File: src/rtl/ysyx_22040895_ifu.sv
// Instruction fetch unit for ysyx_22040895.
// Returns the 32-bit instruction at the PC-stage address.
// Doublewords are read over a valid/ready bus.
// A one-entry doubleword buffer lets a sequential pc/pc+4 pair share one bus read.
// A branch redirect drops the in-flight fetch; any response still owed by the bus is drained.
module ysyx_22040895_ifu #(
  parameter int ADDR_W  = 64,
  parameter int TIMEOUT = 255
) (
  input  logic              clk,
  input  logic              rst,
  input  logic              ce_i_ifu,
  input  logic [ADDR_W-1:0] pc_i_ifu,
  input  logic              flush_i_ifu,
  output logic              ar_valid_o,
  input  logic              ar_ready_i,
  output logic [ADDR_W-1:0] ar_addr_o,
  input  logic              r_valid_i,
  output logic              r_ready_o,
  input  logic [63:0]       r_data_i,
  input  logic [1:0]        r_resp_i,
  output logic [31:0]       inst_o,
  output logic [ADDR_W-1:0] inst_pc_o,
  output logic              inst_valid_o,
  input  logic              inst_ready_i,
  output logic              fault_o
);

  typedef enum logic [2:0] {
    S_IDLE,
    S_REQ,
    S_WAIT,
    S_OUT,
    S_DRAIN
  } state_t;

  // r_cnt reaching this value closes the last WAIT cycle, giving TIMEOUT cycles in total.
  localparam logic [7:0] TIMEOUT_LAST = 8'(TIMEOUT - 1);

  state_t              r_state;
  state_t              w_next;
  logic [ADDR_W-1:0]   r_pc;
  logic [ADDR_W-4:0]   r_bufTag;
  logic [63:0]         r_bufData;
  logic                r_bufValid;
  logic [7:0]          r_cnt;
  logic                r_fault;
  logic                r_timedOut;
  logic [31:0]         r_inst;

  logic                w_accept;
  logic                w_hit;
  logic                w_timeout;
  logic                w_okay;

  assign w_accept  = ce_i_ifu && !flush_i_ifu;
  assign w_hit     = r_bufValid && (r_bufTag == pc_i_ifu[ADDR_W-1:3]);
  assign w_timeout = (r_cnt == TIMEOUT_LAST);
  assign w_okay    = (r_resp_i == 2'b00);

  assign ar_valid_o   = (r_state == S_REQ);
  assign ar_addr_o    = {r_pc[ADDR_W-1:3], 3'b000};
  assign r_ready_o    = (r_state == S_WAIT) || (r_state == S_DRAIN);
  assign inst_valid_o = (r_state == S_OUT);
  assign fault_o      = (r_state == S_OUT) && r_fault;
  assign inst_o       = r_inst;
  assign inst_pc_o    = r_pc;

  // State register; reset abandons any transaction in progress.
  always_ff @(posedge clk or negedge rst) begin
    if (!rst) r_state <= S_IDLE;
    else      r_state <= w_next;
  end

  // Next-state logic. A beat that arrives together with a flush is consumed and dropped.
  // After a timeout the late beat is still owed by the bus, so leaving OUT goes through DRAIN.
  always_comb begin
    w_next = r_state;
    case (r_state)
      S_IDLE: begin
        if (w_accept) w_next = w_hit ? S_OUT : S_REQ;
      end
      S_REQ: begin
        if (flush_i_ifu)     w_next = ar_ready_i ? S_DRAIN : S_IDLE;
        else if (ar_ready_i) w_next = S_WAIT;
      end
      S_WAIT: begin
        if (r_valid_i)        w_next = flush_i_ifu ? S_IDLE : S_OUT;
        else if (flush_i_ifu) w_next = S_DRAIN;
        else if (w_timeout)   w_next = S_OUT;
      end
      S_OUT: begin
        if (flush_i_ifu || inst_ready_i) w_next = r_timedOut ? S_DRAIN : S_IDLE;
      end
      S_DRAIN: begin
        if (r_valid_i) w_next = S_IDLE;
      end
      default: w_next = S_IDLE;
    endcase
  end

  // Datapath: latches the fetch pc, runs the timeout counter,
  // and fills the buffer and output registers.
  always_ff @(posedge clk or negedge rst) begin
    if (!rst) begin
      r_pc       <= '0;
      r_bufTag   <= '0;
      r_bufData  <= '0;
      r_bufValid <= 1'b0;
      r_cnt      <= '0;
      r_fault    <= 1'b0;
      r_timedOut <= 1'b0;
      r_inst     <= '0;
    end else begin
      case (r_state)
        S_IDLE: begin
          if (w_accept) begin
            r_pc       <= pc_i_ifu;
            r_cnt      <= '0;
            r_fault    <= 1'b0;
            r_timedOut <= 1'b0;
            if (w_hit) r_inst <= pc_i_ifu[2] ? r_bufData[63:32] : r_bufData[31:0];
          end
        end
        S_WAIT: begin
          if (r_valid_i) begin
            if (!flush_i_ifu) begin
              if (w_okay) begin
                r_bufTag   <= r_pc[ADDR_W-1:3];
                r_bufData  <= r_data_i;
                r_bufValid <= 1'b1;
                r_fault    <= 1'b0;
                r_inst     <= r_pc[2] ? r_data_i[63:32] : r_data_i[31:0];
              end else begin
                r_bufValid <= 1'b0;
                r_fault    <= 1'b1;
                r_inst     <= '0;
              end
            end
          end else if (!flush_i_ifu) begin
            if (w_timeout) begin
              r_fault    <= 1'b1;
              r_timedOut <= 1'b1;
              r_inst     <= '0;
            end else begin
              r_cnt <= r_cnt + 8'd1;
            end
          end
        end
        default: ;
      endcase
    end
  end

endmodule

File: config.mk
export PLATFORM = asap7
export DESIGN_NAME = ysyx_22040895_ifu
export DESIGN_NICKNAME = d
export VERILOG_FILES = /design/src/rtl/ysyx_22040895_ifu.sv
export SDC_FILE = /design/constraint.sdc
export NUM_CORES = 1
export LEC_CHECK = 0
export BUFFER_PORTS_ARGS = -buffer_cell BUFx2_ASAP7_75t_R
export CAP_MARGIN = 10
export CORE_MARGIN = 1.5
export CORE_UTILIZATION = 34
export CORNER = BC
export CTS_CLUSTER_SIZE = 28
export DETAILED_ROUTE_END_ITERATION = 10
export PLACE_DENSITY_LB_ADDON = 0.3
export SLEW_MARGIN = 20
export SYNTH_ARGS = -nofsm -noshare
export SYNTH_HDL_FRONTEND = slang
export SYNTH_SLANG_ARGS = --single-unit
File: constraint.sdc
# times in ps, capacitances in fF
create_clock -name clk -period 335 [get_ports clk]
set_input_delay 50.25 -clock clk [delete_from_list [all_inputs] [get_ports clk]]
set_output_delay 50.25 -clock clk [all_outputs]
set_load 10 [all_outputs]
Word-level counts from Yosys, hierarchy flattened

Index checks and enable logic that the tools add are counted.

Bits in registers: 235
Input bits: 137
Output and inout port bits: 164
Logic and storage cells: 83

$add $sub $neg: 1
Eq/ne operators: 17
Mux-type cells: 38
Bitwise logic cells: 1
Reduce and logical (&&, ||, !) cells: 17

Operators by type and width:

| kind                                           | number |
|---|---|
| 2-to-1 mux 32 bit                              | 9 |
| case mux 32 bit (2 select lines)               | 1 |
| == test 61 bit                                 | 1 |
| 2-to-1 mux 8 bit                               | 4 |
| 2-to-1 mux 3 bit                               | 10 |
| AND reduction 5 bit                            | 4 |
| case mux 8 bit (2 select lines)                | 1 |
| case mux 3 bit (5 select lines)                | 1 |
| != test 2 bit (second input constant)          | 7 |
| adder 8 x 1 -> 8 bit (second input constant)   | 1 |
| == test 8 bit (second input constant)          | 1 |
| 2-to-1 mux 1 bit                               | 8 |
| AND reduction 4 bit                            | 2 |
| == test 3 x 2 -> 1 bit (second input constant) | 2 |
| 2-to-1 mux 2 bit                               | 2 |
| != test 4 bit (second input constant)          | 1 |
| case mux 1 bit (2 select lines)                | 2 |
| == test 3 x 1 -> 1 bit (second input constant) | 1 |
| == test 3 bit (second input constant)          | 1 |
| logical AND 1 bit                              | 3 |
| logical NOT 3 bit                              | 1 |
| != test 3 x 2 -> 1 bit (second input constant) | 1 |
| != test 3 bit (second input constant)          | 1 |
| AND reduction 3 bit                            | 1 |
| other kinds (7)                                | 8 |

Logic depth before layout (Yosys ltp)

Gate-level depths: netlist of run 1.

Depth after elaboration: 5
Gate-level depth with buffers: 10
Gate-level depth less buffers: 6

Worst setup path before layout of run 1

OpenSTA, ideal clock, no wires.

Kind: flip-flop to flip-flop
Start point: register r_state[0]
End point: register r_inst[23], in the netlist inst_o[23]
Setup time: 14.8 ps
Arrival: 234.8 ps
Setup slack: 85.5 ps
Cell stages (with the launch flop): 11
Path buffers: 4
Period minus slack after synthesis: 249.5 ps
Path through: DFFASRHQNx1 > NAND2x2 > OR3x1 > BUFx6f > OA33x2 > BUFx6f > NAND2x2 > BUFx6f > BUFx3 > OA21x2 > OA211x2

Longest elaborated chain between the ends: 3
Elaborated cells on any way between the ends: 9

RTL lines:

| what                                                         | RTL line | source |
|---|---|---|
| from (decl)                                                  | 40       | `state_t r_state;` |
| from (signal assigned)                                       | 72       | `else r_state <= w_next;` |
| == test 3 x 2 -> 1 bit or logical NOT 3 bit (tied branches)  | 115      | `case (r_state)` |
| != test 3 bit (no source line), or another cell as far along | --       |  |
| AND reduction 5 bit (no source line)                         | --       |  |
| to (signal assigned)                                         | 122      | `if (w_hit) r_inst <= pc_i_ifu[2] ? r_bufData[63:32] : r_bufData[31:0];` |
| to (signal assigned)                                         | 133      | `r_inst <= r_pc[2] ? r_data_i[63:32] : r_data_i[31:0];` |
| to (decl)                                                    | 49       | `logic [31:0] r_inst;` |

Several ways; a longest one is shown, not always the timed one.
A chain may end at the register's enable or synchronous reset.

Worst setup path after layout of run 1

Start point: register r_state[1]
End point: register r_inst[7], in the netlist inst_o[7]

Same word-level chain as after synthesis.

==> results of run 1 <==
## kinds of logic (layout without fill, tap and decap cells)
kind of cell	after synthesis	after routing	share of synthesized area, %
other cells	2	238	0.04513
buf+inv	282	599	9.168
flops	235	235	45.95
simple gates	469	469	21.87
xor+xnor	26	26	2.181
compound gates	403	403	20.78
## stage by stage
step           hold slack (ps)  power (mW)
2_1_floorplan            33.35       5.890
3_3_place_gp             39.75       6.500
3_5_place_dp             39.95       6.526
4_1_cts                0.09928       7.360
5_1_grt                 0.1382       7.568
6_report                 2.484       7.345
## registers in the layout, indices dropped and copies added (netlist names)
name,cells
inst_o,32
inst_pc_o,64
r_bufTag,61
r_state,3
r_fault,1
r_bufData,64
r_bufValid,1
r_cnt,8
r_timedOut,1
## Yosys cell counts, drive strengths merged
library cell,instances
AO32,33
XNOR2,24
TIELO,1
NOR3,4
OR2,37
BUF,159
AOI21,4
AO22,8
AO21,209
OA33,1
AND5,1
NAND2,158
AND2,38
XOR2,2
OAI22,8
OR3,10
OA21,95
NOR2,155
TIEHI,1
AO221,8
DFFASRHQN,235
OA22,3
AND4,3
AOI211,1
OA211,32
AND3,9
OR5,5
OR4,49
INV,123
OAI21,1
## worst min-delay path by stage
stage,slack [ps],to,startpoint,cells past startpoint
finish,2,r_bufData[3],rst,2
global route,0.1,inst_pc_o[60],pc_i_ifu[60],2
CTS,0.1,r_bufData[19],r_data_i[19],2
detailed placement,40,r_timedOut,r_timedOut,1
global placement,40,r_timedOut,r_timedOut,1
floorplan,33,inst_o[0],rst,0
## per-layer routing
layer / wire length (µm) / global-route usage [%]
M2: 2045 / 20.16
M3: 2469 / 16.48
M4: 545 / 2.724
M5: 169 / 1.748
M6: 0 / 0
M7: 0 / 0
## power by group through the flow
stage	registers (mW)	logic, mW	clock network, mW
2_1_floorplan	2.12	3.77	0
4_1_cts	2.14	4.40	0.814
5_1_grt	2.17	4.56	0.843
3_3_place_gp	2.16	4.34	0
3_5_place_dp	2.16	4.36	0
6_report	2.14	4.41	0.798
## worst register-to-register path: stages (launching register included)
cell                     delay, ps
DFFASRHQNx1_ASAP7_75t_R         68
INVx2_ASAP7_75t_R               22
AND5x1_ASAP7_75t_R              30
BUFx3_ASAP7_75t_R               23
AO32x1_ASAP7_75t_R              67
OR2x2_ASAP7_75t_R               17
OA21x2_ASAP7_75t_R              15
OA211x2_ASAP7_75t_R             19
## timing repair
| action | CTS | global route |
|---|---|---|
| hold endpoints to repair | 124 | 18 |
| setup endpoints to repair | 0 | 0 |
| hold buffers | 95 | 18 |
## cells in the final DEF (no fill, tap or decap), types with 29 or more instances in the layout
cell type	n
TIEHIx1_ASAP7_75t_R	235
AO21x1_ASAP7_75t_R	209
NOR2x1_ASAP7_75t_R	154
NAND2x1_ASAP7_75t_R	156
DFFASRHQNx1_ASAP7_75t_R	235
BUFx2_ASAP7_75t_R	413
AND2x2_ASAP7_75t_R	38
OA21x2_ASAP7_75t_R	95
OR4x1_ASAP7_75t_R	47
AO32x1_ASAP7_75t_R	33
OR2x2_ASAP7_75t_R	36
OA211x2_ASAP7_75t_R	32
BUFx3_ASAP7_75t_R	29
INVx1_ASAP7_75t_R	122
## final cells by class
cell class	instances	area, µm²
fillers	2724	322.4
flip-flops and latches	235	89.08
multi-input cells	898	87.13
repair buffers	454	34.66
tie cells	238	10.41
inverters	123	5.395
clock buffers	22	5.249
well taps	174	5.074
==> parameters.txt, run 1 <==
Parameter                              Value

Worst setup path
  Data required, critical path ... 383 ps
  Critical-path top delay cell ... DFFASRHQNx1_ASAP7_75t_R
  Reg2Reg Setup Slack ... 59 ps
  Reg2Reg Depth ... 7
  Critical Path Source Type ... register
  Maximum net fanout on the critical path ... 32
  Largest incremental delay on the critical path ... 68 ps
  Critical R2R Launch ... r_state[1]
  Kind of capture point of the worst setup path ... register
  Start point of the critical path ... r_state[1]
  Crit path cell chain ... INVx2 > AND5x1 > BUFx3 > AO32x1 > OR2x2 > OA21x2 > OA211x2
  Capturing point of the worst reg2reg path ... inst_o[7]
  Arrival time of data at the critical path endpoint ... 324 ps
  Worst setup path end ... inst_o[7]
  Critical Setup Path Class ... register to register
  Number of cells on the critical path ... 7
  Number of buffer and inverter instances along the worst setup path ... 2
  Family with the most delay on the worst path ... compound AO/OA/AOI/OAI gates

Synthesis
  Average cell area after synthesis ... 0.1368 µm²
  Mapped Area ... 193.9 µm²
  Unique masters post-synth ... 36
  Area share of the largest cell type after synthesis ... 45.95%
  Number of register bits inferred by synthesis ... 235
  Number of warning messages in the yosys log ... 1
  Portion of the post-synthesis area used by sequential elements ... 45.95%
  Largest area contributor in the synthesized netlist ... DFFASRHQNx1_ASAP7_75t_R
  Synthesized instance count ... 1417
  Dominant cells by area after synthesis ... DFFASRHQNx1_ASAP7_75t_R (46%), AO21x1_ASAP7_75t_R (9.4%), NAND2x1_ASAP7_75t_R (7.0%), NOR2x1_ASAP7_75t_R (7.0%), BUFx2_ASAP7_75t_R (5.3%)

Routing
  Total wire length ... 5.230 mm
  Detailed-routing iteration count for the pre-antenna-repair pass ... 4
  Total via count in the routed design ... 15.23k
  Violation count after the first detailed-routing iteration ... 382
  Average vias per placed instance ... 7.103
  Drt wl/cell ... 2.439 µm
  DRC violations left ... 0
  Count of antenna-violating nets left after detailed routing ... 0

STA
  Clock skew after layout ... 6.781 ps
  Fin crit share ... 82.36%
  Remaining max-slew budget at the tightest pin ... 48.85%
  Actual transition at the worst max-transition pin ... 163.7 ps
  Final setup vio count ... 0
  Final Slew Violations ... 0
  Count of final hold-check violations ... 0
  Unrepaired setup endpoints after global routing ... false
  PnR worst setup slack ... 59.10 ps
  Total Neg Setup Slack ... 0 ps
  Highest attainable clock frequency ... 3625 MHz
  Min Tclk post-route ... 275.9 ps

Clocking
  Setup fix buffers added after clock tree synthesis ... 0
  CTS H-tree lvls ... 1
  Clock transition at the registers of the reported paths ... 12 ps
  Post-cts repair resize count ... 0
  Total CTS buffers ... 15
  Clock latency on the worst-skew pair ... 65 ps
  Worst-case clock buffer depth ... 3
  CTS tree ... built
  Root buf cell ... BUFx8_ASAP7_75t_R
  Sinks on the clock net ... 235

Placed design
  Post-detailed-placement half-perimeter wirelength ... 3.729 mm
  Setup slack after placement ... 53.04 ps
  Inst Count DP ... 2009
  Final weighted congestion of routability-driven global placement ... 0.5545
  Placed cell areas ... 223.5 µm²
  Number of input and output port buffers inserted ... 297

Power and ir drop
  Leak pwr ... 121.3 nW
  Clock share of power ... 10.9%
  Worst vdd ir ... 9.095 mV
  Internal power summed over all cells ... 3.927 mW
  Combinational power share ... 60.0%
  Part of the total power dissipated in sequential elements ... 29.2%
  Sw frac ... 46.53%
  Switch Pwr ... 3.417 mW
  Power per cell area ... 30990 mW/mm²

Floorplanning
  Std cell rows ... 87
  Core outline area ... 559.4 µm²
  Vertical die dimension ... 26.88 µm
  DIE WIDTH ... 26.88 µm
  Area enclosed by the die boundary ... 722.4 µm²
  Effective utilization at floorplan ... 34.65%
  Number of top-level design ports ... 301

GRT
  Total overflow reported by the global router ... 0
  Via count of the first global-routing pass ... 13.75k
  Pin count of the biggest net entering global routing ... 65
  GR Util All Layers ... 8.411%
  Global-route wire length before repair ... 7.916 mm

Min path
  Tightest Hold Check Type ... input pin to asynchronous set/reset pin

Layout
  Post-route standard cell area excluding fillers ... 237.0 µm²
  N_diodes ... 0
  Nets@finish ... 2102
  Share of layout cells above drive strength 1 ... 36.14%
  Utilization of the core after routing ... 42.37%
  Number of standard cells in the layout, taps in and fillers out ... 2144
  Area Growth Syn to Fin ... 22.25%

Outcome
  Outcome ... finished clean

Job
  MaxCap Viol Count ... 0
Note: power is estimated with default switching activity, not from simulation.
==> inputs of run 2 (changes only) <==
- clock period: 335 -> 250 ps (I/O delays scaled with it)
==> run 2 against run 1 <==
Compared with the run above:
- the flow now finishes with violations (negative setup slack)
- sequential share of layout area fell by 2.6 points
- combinational power is 40% higher
- sequential power increased by 32%
- flip-flop and latch count unchanged
- utilization increased by 3.2 points
- worst setup slack worse by 71 ps
- power rose by 38%
- count of clock-buffer cells in the layout is 1 higher
- final area grew 7.6%
- clock power rose by 43%
- critical path depth stayed put
- first-iteration DRC count down 10%
==> parameters.txt, run 2 (synthesis results as in run 1) <==
Parameter                              Value

STA
  Actual transition at the worst max-transition pin ... 115.3 ps
  Total Neg Setup Slack ... -276.8 ps
  PnR worst setup slack ... -12.38 ps
  Remaining max-slew budget at the tightest pin ... 63.97%
  Min Tclk post-route ... 262.4 ps
  Clock skew after layout ... 6.932 ps
  Count of final hold-check violations ... 0
  Fin crit share ... 105.0%
  Final setup vio count ... 33
  Final Slew Violations ... 0
  Highest attainable clock frequency ... 3811 MHz
  Worst hold slack ... 4.952 ps
  Unrepaired setup endpoints after global routing ... true

Worst setup path
  Kind of capture point of the worst setup path ... register
  Data required, critical path ... 308 ps
  Start point of the critical path ... r_bufTag[56]
  Critical Path Source Type ... register
  Reg2Reg Setup Slack ... -12 ps
  Maximum net fanout on the critical path ... 15
  Capturing point of the worst reg2reg path ... inst_o[3]
  Reg2Reg Depth ... 7
  Arrival time of data at the critical path endpoint ... 320 ps
  Critical R2R Launch ... r_bufTag[56]
  Critical Setup Path Class ... register to register

Power and ir drop
  Power per cell area ... 39840 mW/mm²
  Worst vdd ir ... 9.982 mV
  Leak pwr ... 136.3 nW

Routing
  Drt wl/cell ... 2.320 µm
  Total M4 wirelength after detailed routing ... 614 µm
  Routed length on M2 ... 2.090 mm
  Total length of routed M3 wires ... 2.584 mm
  Violation count after the first detailed-routing iteration ... 343
  Total wire length ... 5.457 mm
  Count of antenna-violating nets left after detailed routing ... 0
  Detailed-routing iteration count for the pre-antenna-repair pass ... 4
  DRC violations left ... 0
  Total via count in the routed design ... 16.22k
  Average vias per placed instance ... 6.895

GRT
  GR Util All Layers ... 8.879%
  Total overflow reported by the global router ... 0
  Global-route wire length before repair ... 8.437 mm
  Via count of the first global-routing pass ... 15.16k
  Pin count of the biggest net entering global routing ... 46

Job
  MaxCap Viol Count ... 0

Min path
  Capture endpoint of the worst hold path ... r_bufData[3]
  Worst hold start ... r_data_i[3]
  Tightest Hold Check Type ... input pin to register
  Worst Hold Depth ... 3

Floorplanning
  Effective utilization at floorplan ... 34.65%
  Area enclosed by the die boundary ... 722.4 µm²
  Vertical die dimension ... 26.88 µm
  Core outline area ... 559.4 µm²
  Number of top-level design ports ... 301
  Std cell rows ... 87
  DIE WIDTH ... 26.88 µm

Clocking
  Clock transition at the registers of the reported paths ... 15 ps
  Clock latency on the worst-skew pair ... 66 ps
  Root buf cell ... BUFx8_ASAP7_75t_R
  Sinks on the clock net ... 235
  Total CTS buffers ... 15
  CTS H-tree lvls ... 1
  CTS tree ... built
  Worst-case clock buffer depth ... 3

Placed design
  Placed cell areas ... 230.5 µm²
  Post-detailed-placement half-perimeter wirelength ... 3.917 mm
  Final weighted congestion of routability-driven global placement ... 0.5677
  Inst Count DP ... 2076
  Number of input and output port buffers inserted ... 297

Layout
  Share of layout cells above drive strength 1 ... 42.24%
  Most frequent standard cell in the layout excluding fill and tap cells ... BUFx2_ASAP7_75t_R
  Number of standard cells in the layout, taps in and fillers out ... 2352
  Nets@finish ... 2306
  Area Growth Syn to Fin ... 31.50%
  Highest-count cells in the layout ignoring fill and taps ... BUFx2_ASAP7_75t_R (542), DFFASRHQNx1_ASAP7_75t_R (235), TIEHIx1_ASAP7_75t_R (235)
  Post-route standard cell area excluding fillers ... 254.9 µm²
  N_diodes ... 0

Outcome
  Outcome ... complete, but fails checks
  Violated checks ... negative setup slack
==> run 2: changes by cell type in the layout (fill, tap and decap cells not counted) <==
cell / before / now
BUFx6f_ASAP7_75t_R: 15 / 39
BUFx2_ASAP7_75t_R: 413 / 542
BUFx3_ASAP7_75t_R: 29 / 79
BUFx12_ASAP7_75t_R: 1 / 2
INVx3_ASAP7_75t_R: 0 / 2
INVx8_ASAP7_75t_R: 0 / 1
BUFx4f_ASAP7_75t_R: 0 / 1
==> run 2: what timing repair did <==
| item | CTS | global route |
|---|---|---|
| resized for setup | 1 | 6 |
| hold buffers | 240 | 4 |
| setup buffers | 6 | 0 |
| setup endpoints to repair | 36 | 35 |
| hold endpoints to repair | 157 | 4 |
| pin swaps | 0 | 1 |
==> run 2: critical path: stages, from the launching register on <==
cell and delay [ps]:
DFFASRHQNx1_ASAP7_75t_R 45, XNOR2x2_ASAP7_75t_R 27, OR4x1_ASAP7_75t_R 30, OR4x1_ASAP7_75t_R 31
OR4x2_ASAP7_75t_R 36, BUFx4f_ASAP7_75t_R 22, OR4x1_ASAP7_75t_R 28, OA211x2_ASAP7_75t_R 27
==> run 2: cell type report <==
| type | instances | area [µm²] |
|---|---|---|
| Inverter | 123 | 5.395 |
| Sequential cell | 235 | 89.08 |
| Fill cell | 2793 | 304.5 |
| Timing Repair Buffer | 658 | 52.05 |
| Tap cell | 174 | 5.074 |
| Clock buffer | 23 | 5.482 |
| Tie cell | 238 | 10.41 |
| Multi-Input combinational cell | 898 | 87.13 |
| Clock inverter | 3 | 0.2916 |
==> run 2: per-stage QoR <==
step | utilization, % | setup WS, ps | power [mW]
floorplan | - | 0.4512 | 7.892
global placement | 41.21 | -11.83 | 8.895
detailed placement | 41.21 | -11.16 | 8.926
CTS | 45.49 | -9.733 | 10.18
global route | 45.57 | -16.41 | 10.47
finish | 45.57 | -12.38 | 10.16
==> run 2: worst max path at each step <==
stage,cells after the start,endpoint,slack (ps)
floorplan,10,inst_o[23],0.5
global placement,8,inst_o[15],-12
detailed placement,8,inst_o[6],-11
CTS,7,inst_o[24],-10
global route,7,inst_o[15],-16
finish,7,inst_o[3],-12
==> run 2: report_power, final <==
| part | internal [mW] | switching, mW |
|---|---|---|
| sequential | 2.33 | 0.502 |
| clock | 0.611 | 0.524 |
| combinational | 2.54 | 3.65 |
| total | 5.48 | 4.68 |
==> run 2: routing by layer <==
| layer | track usage (%) | share of wire (%) |
|---|---|---|
| M2 | 21.22 | 38 |
| M5 | 1.841 | 3.1 |
| M7 | 0 | 0 |
| M4 | 2.524 | 11 |
| M3 | 17.71 | 47 |
| M6 | 0 | 0 |
==> inputs of run 3 (changes only) <==
==> constraint.sdc (replaced) <==
# times in ps, capacitances in fF
create_clock -name clk -period 250 [get_ports clk]
set_input_delay 62.5 -clock clk [delete_from_list [all_inputs] [get_ports clk]]
set_output_delay 62.5 -clock clk [all_outputs]
set_load 10 [all_outputs]
==> run 3 against run 2 <==
Compared with the run above:
- the flow still finishes with violations (negative setup slack)
- maximum frequency shrank 1.1%
- worst hold slack gained 2.4 ps
- final area decreased by 3.8%
- die area stayed put
- critical path depth grew 3
- sequential share of layout area up 1.4 points
- clock power up 8%
- first-iteration DRC count up 15%
- flip-flop and latch count unchanged
- critical path type unchanged
- critical endpoint is now inst_o[1]
- largest cell class unchanged
- highest routed layer unchanged
==> parameters.txt, run 3 (synthesis results as in run 1) <==
Parameter                              Value

Placed design
  Post-detailed-placement half-perimeter wirelength ... 3.933 mm
  Final weighted congestion of routability-driven global placement ... 0.5644
  Number of input and output port buffers inserted ... 297
  Placed cell areas ... 232.2 µm²
  Inst Count DP ... 2086

Power and ir drop
  Worst vdd ir ... 10.40 mV
  Power per cell area ... 42360 mW/mm²
  Leak pwr ... 137.9 nW

Routing
  Total wire length ... 5.406 mm
  Total M4 wirelength after detailed routing ... 571 µm
  Drt wl/cell ... 2.519 µm
  Detailed-routing iteration count for the pre-antenna-repair pass ... 4
  Total via count in the routed design ... 15.22k
  Count of antenna-violating nets left after detailed routing ... 0
  Total length of routed M3 wires ... 2.565 mm
  Routed length on M2 ... 2.097 mm
  Violation count after the first detailed-routing iteration ... 395
  Average vias per placed instance ... 7.093
  DRC violations left ... 0

GRT
  Global-route track usage on M4 ... 2.856%
  Total overflow reported by the global router ... 0
  GR Util All Layers ... 8.530%
  Global route hottest layer ... M2
  Global-route wire length before repair ... 7.993 mm
  Via count of the first global-routing pass ... 13.81k
  M2 track demand over resource ... 20.08%
  GR Util M3 ... 16.85%
  Pin count of the biggest net entering global routing ... 54

STA
  Clock skew after layout ... 6.383 ps
  Actual transition at the worst max-transition pin ... 109.1 ps
  Highest attainable clock frequency ... 3769 MHz
  Worst hold slack ... 7.380 ps
  PnR worst setup slack ... -15.32 ps
  Count of final hold-check violations ... 0
  Final setup vio count ... 39
  Unrepaired setup endpoints after global routing ... true
  Fin crit share ... 106.1%
  Final Slew Violations ... 0
  Remaining max-slew budget at the tightest pin ... 65.90%
  Min Tclk post-route ... 265.3 ps

Outcome
  Outcome ... complete, but fails checks
  Violated checks ... negative setup slack

Worst setup path
  Kind of capture point of the worst setup path ... register
  Data required, critical path ... 306 ps
  Arrival time of data at the critical path endpoint ... 321 ps
  Critical Setup Path Class ... register to register
  Capturing point of the worst reg2reg path ... inst_o[1]
  Maximum net fanout on the critical path ... 18
  Reg2Reg Setup Slack ... -15 ps
  Critical Path Source Type ... register
  Critical R2R Launch ... r_state[0]
  Reg2Reg Depth ... 10

Floorplanning
  DIE WIDTH ... 26.88 µm
  Std cell rows ... 87
  Core outline area ... 559.4 µm²
  Effective utilization at floorplan ... 34.65%
  Area enclosed by the die boundary ... 722.4 µm²
  Vertical die dimension ... 26.88 µm
  Number of top-level design ports ... 301

Clocking
  Number of buffers added to fix hold violations after cts ... 0
  Clock latency on the worst-skew pair ... 65 ps
  Root buf cell ... BUFx8_ASAP7_75t_R
  CTS tree ... built
  Worst-case clock buffer depth ... 3
  Clock transition at the registers of the reported paths ... 14 ps
  Sinks on the clock net ... 235
  CTS H-tree lvls ... 1
  Total CTS buffers ... 15

Layout
  N_diodes ... 0
  Most frequent standard cell in the layout excluding fill and tap cells ... BUFx2_ASAP7_75t_R
  Share of layout cells above drive strength 1 ... 37.47%
  Post-route standard cell area excluding fillers ... 245.1 µm²
  Number of standard cells in the layout, taps in and fillers out ... 2146
  Nets@finish ... 2101
  Area Growth Syn to Fin ... 26.44%
  Highest-count cells in the layout ignoring fill and taps ... BUFx2_ASAP7_75t_R (291), DFFASRHQNx1_ASAP7_75t_R (235), TIEHIx1_ASAP7_75t_R (235)

Min path
  Tightest Hold Check Type ... input pin to asynchronous set/reset pin

Job
  MaxCap Viol Count ... 0
-- run 3: layer usage --
layer  part of all wire [%]  vias up
M1                        -     5508
M5                      3.2        0
M2                       39     8566
M3                       47      993
M7                        0        -
M6                        0        0
M4                       11      154
-- run 3: worst max-delay path by stage --
stage,startpoint,cells after the start,endpoint
6_report,r_state[0],10,inst_o[1]
5_1_grt,r_bufTag[58],7,inst_o[8]
4_1_cts,r_bufTag[58],7,inst_o[14]
3_5_place_dp,pc_i_ifu[61],8,inst_o[27]
3_3_place_gp,pc_i_ifu[61],8,inst_o[8]
2_1_floorplan,pc_i_ifu[16],7,inst_o[10]
-- run 3: final cells by class --
type | instances | area (µm²)
Clock buffer | 24 | 6.299
Clock inverter | 1 | 0.08748
Multi-Input combinational cell | 899 | 88.72
Fill cell | 2764 | 314.3
Sequential cell | 235 | 89.08
Tap cell | 174 | 5.074
Tie cell | 238 | 10.41
Timing Repair Buffer | 452 | 40.02
Inverter | 123 | 5.409
-- run 3: report_power, final --
group	internal, mW	total (mW)	switching, mW
registers	2.33	2.84	0.513
logic	2.63	6.31	3.68
clock network	0.708	1.23	0.522
total	5.67	10.4	4.71
-- run 3: critical path: stages, from the launching register on --
cell and delay, ps:
DFFASRHQNx1_ASAP7_75t_R 57, NAND2x2_ASAP7_75t_R 12, BUFx3_ASAP7_75t_R 16, BUFx6f_ASAP7_75t_R 12, OR3x1_ASAP7_75t_R 25, OA33x2_ASAP7_75t_R 36
BUFx6f_ASAP7_75t_R 17, BUFx12f_ASAP7_75t_R 12, AO21x1_ASAP7_75t_R 20, OA21x2_ASAP7_75t_R 12, OA211x2_ASAP7_75t_R 24
-- run 3: repair_timing --
| item | 4_1_cts | 5_1_grt |
|---|---|---|
| setup buffers | 12 | 14 |
| pin swaps | 3 | 30 |
| cloned | 1 | 9 |
| gates resized for setup | 21 | 46 |
| setup endpoints to repair | 38 | 143 |
-- run 3: stage by stage --
step	util, %	total power, mW	TNS (ps)	setup slack, ps
global placement	41.50	8.948	-1090	-34.00
CTS	42.94	10.31	-436.5	-11.71
detailed placement	41.50	8.974	-1084	-34.53
floorplan	-	7.915	-1.809	-0.06029
finish	43.82	10.38	-389.4	-15.32
global route	43.82	10.70	-715.5	-19.60
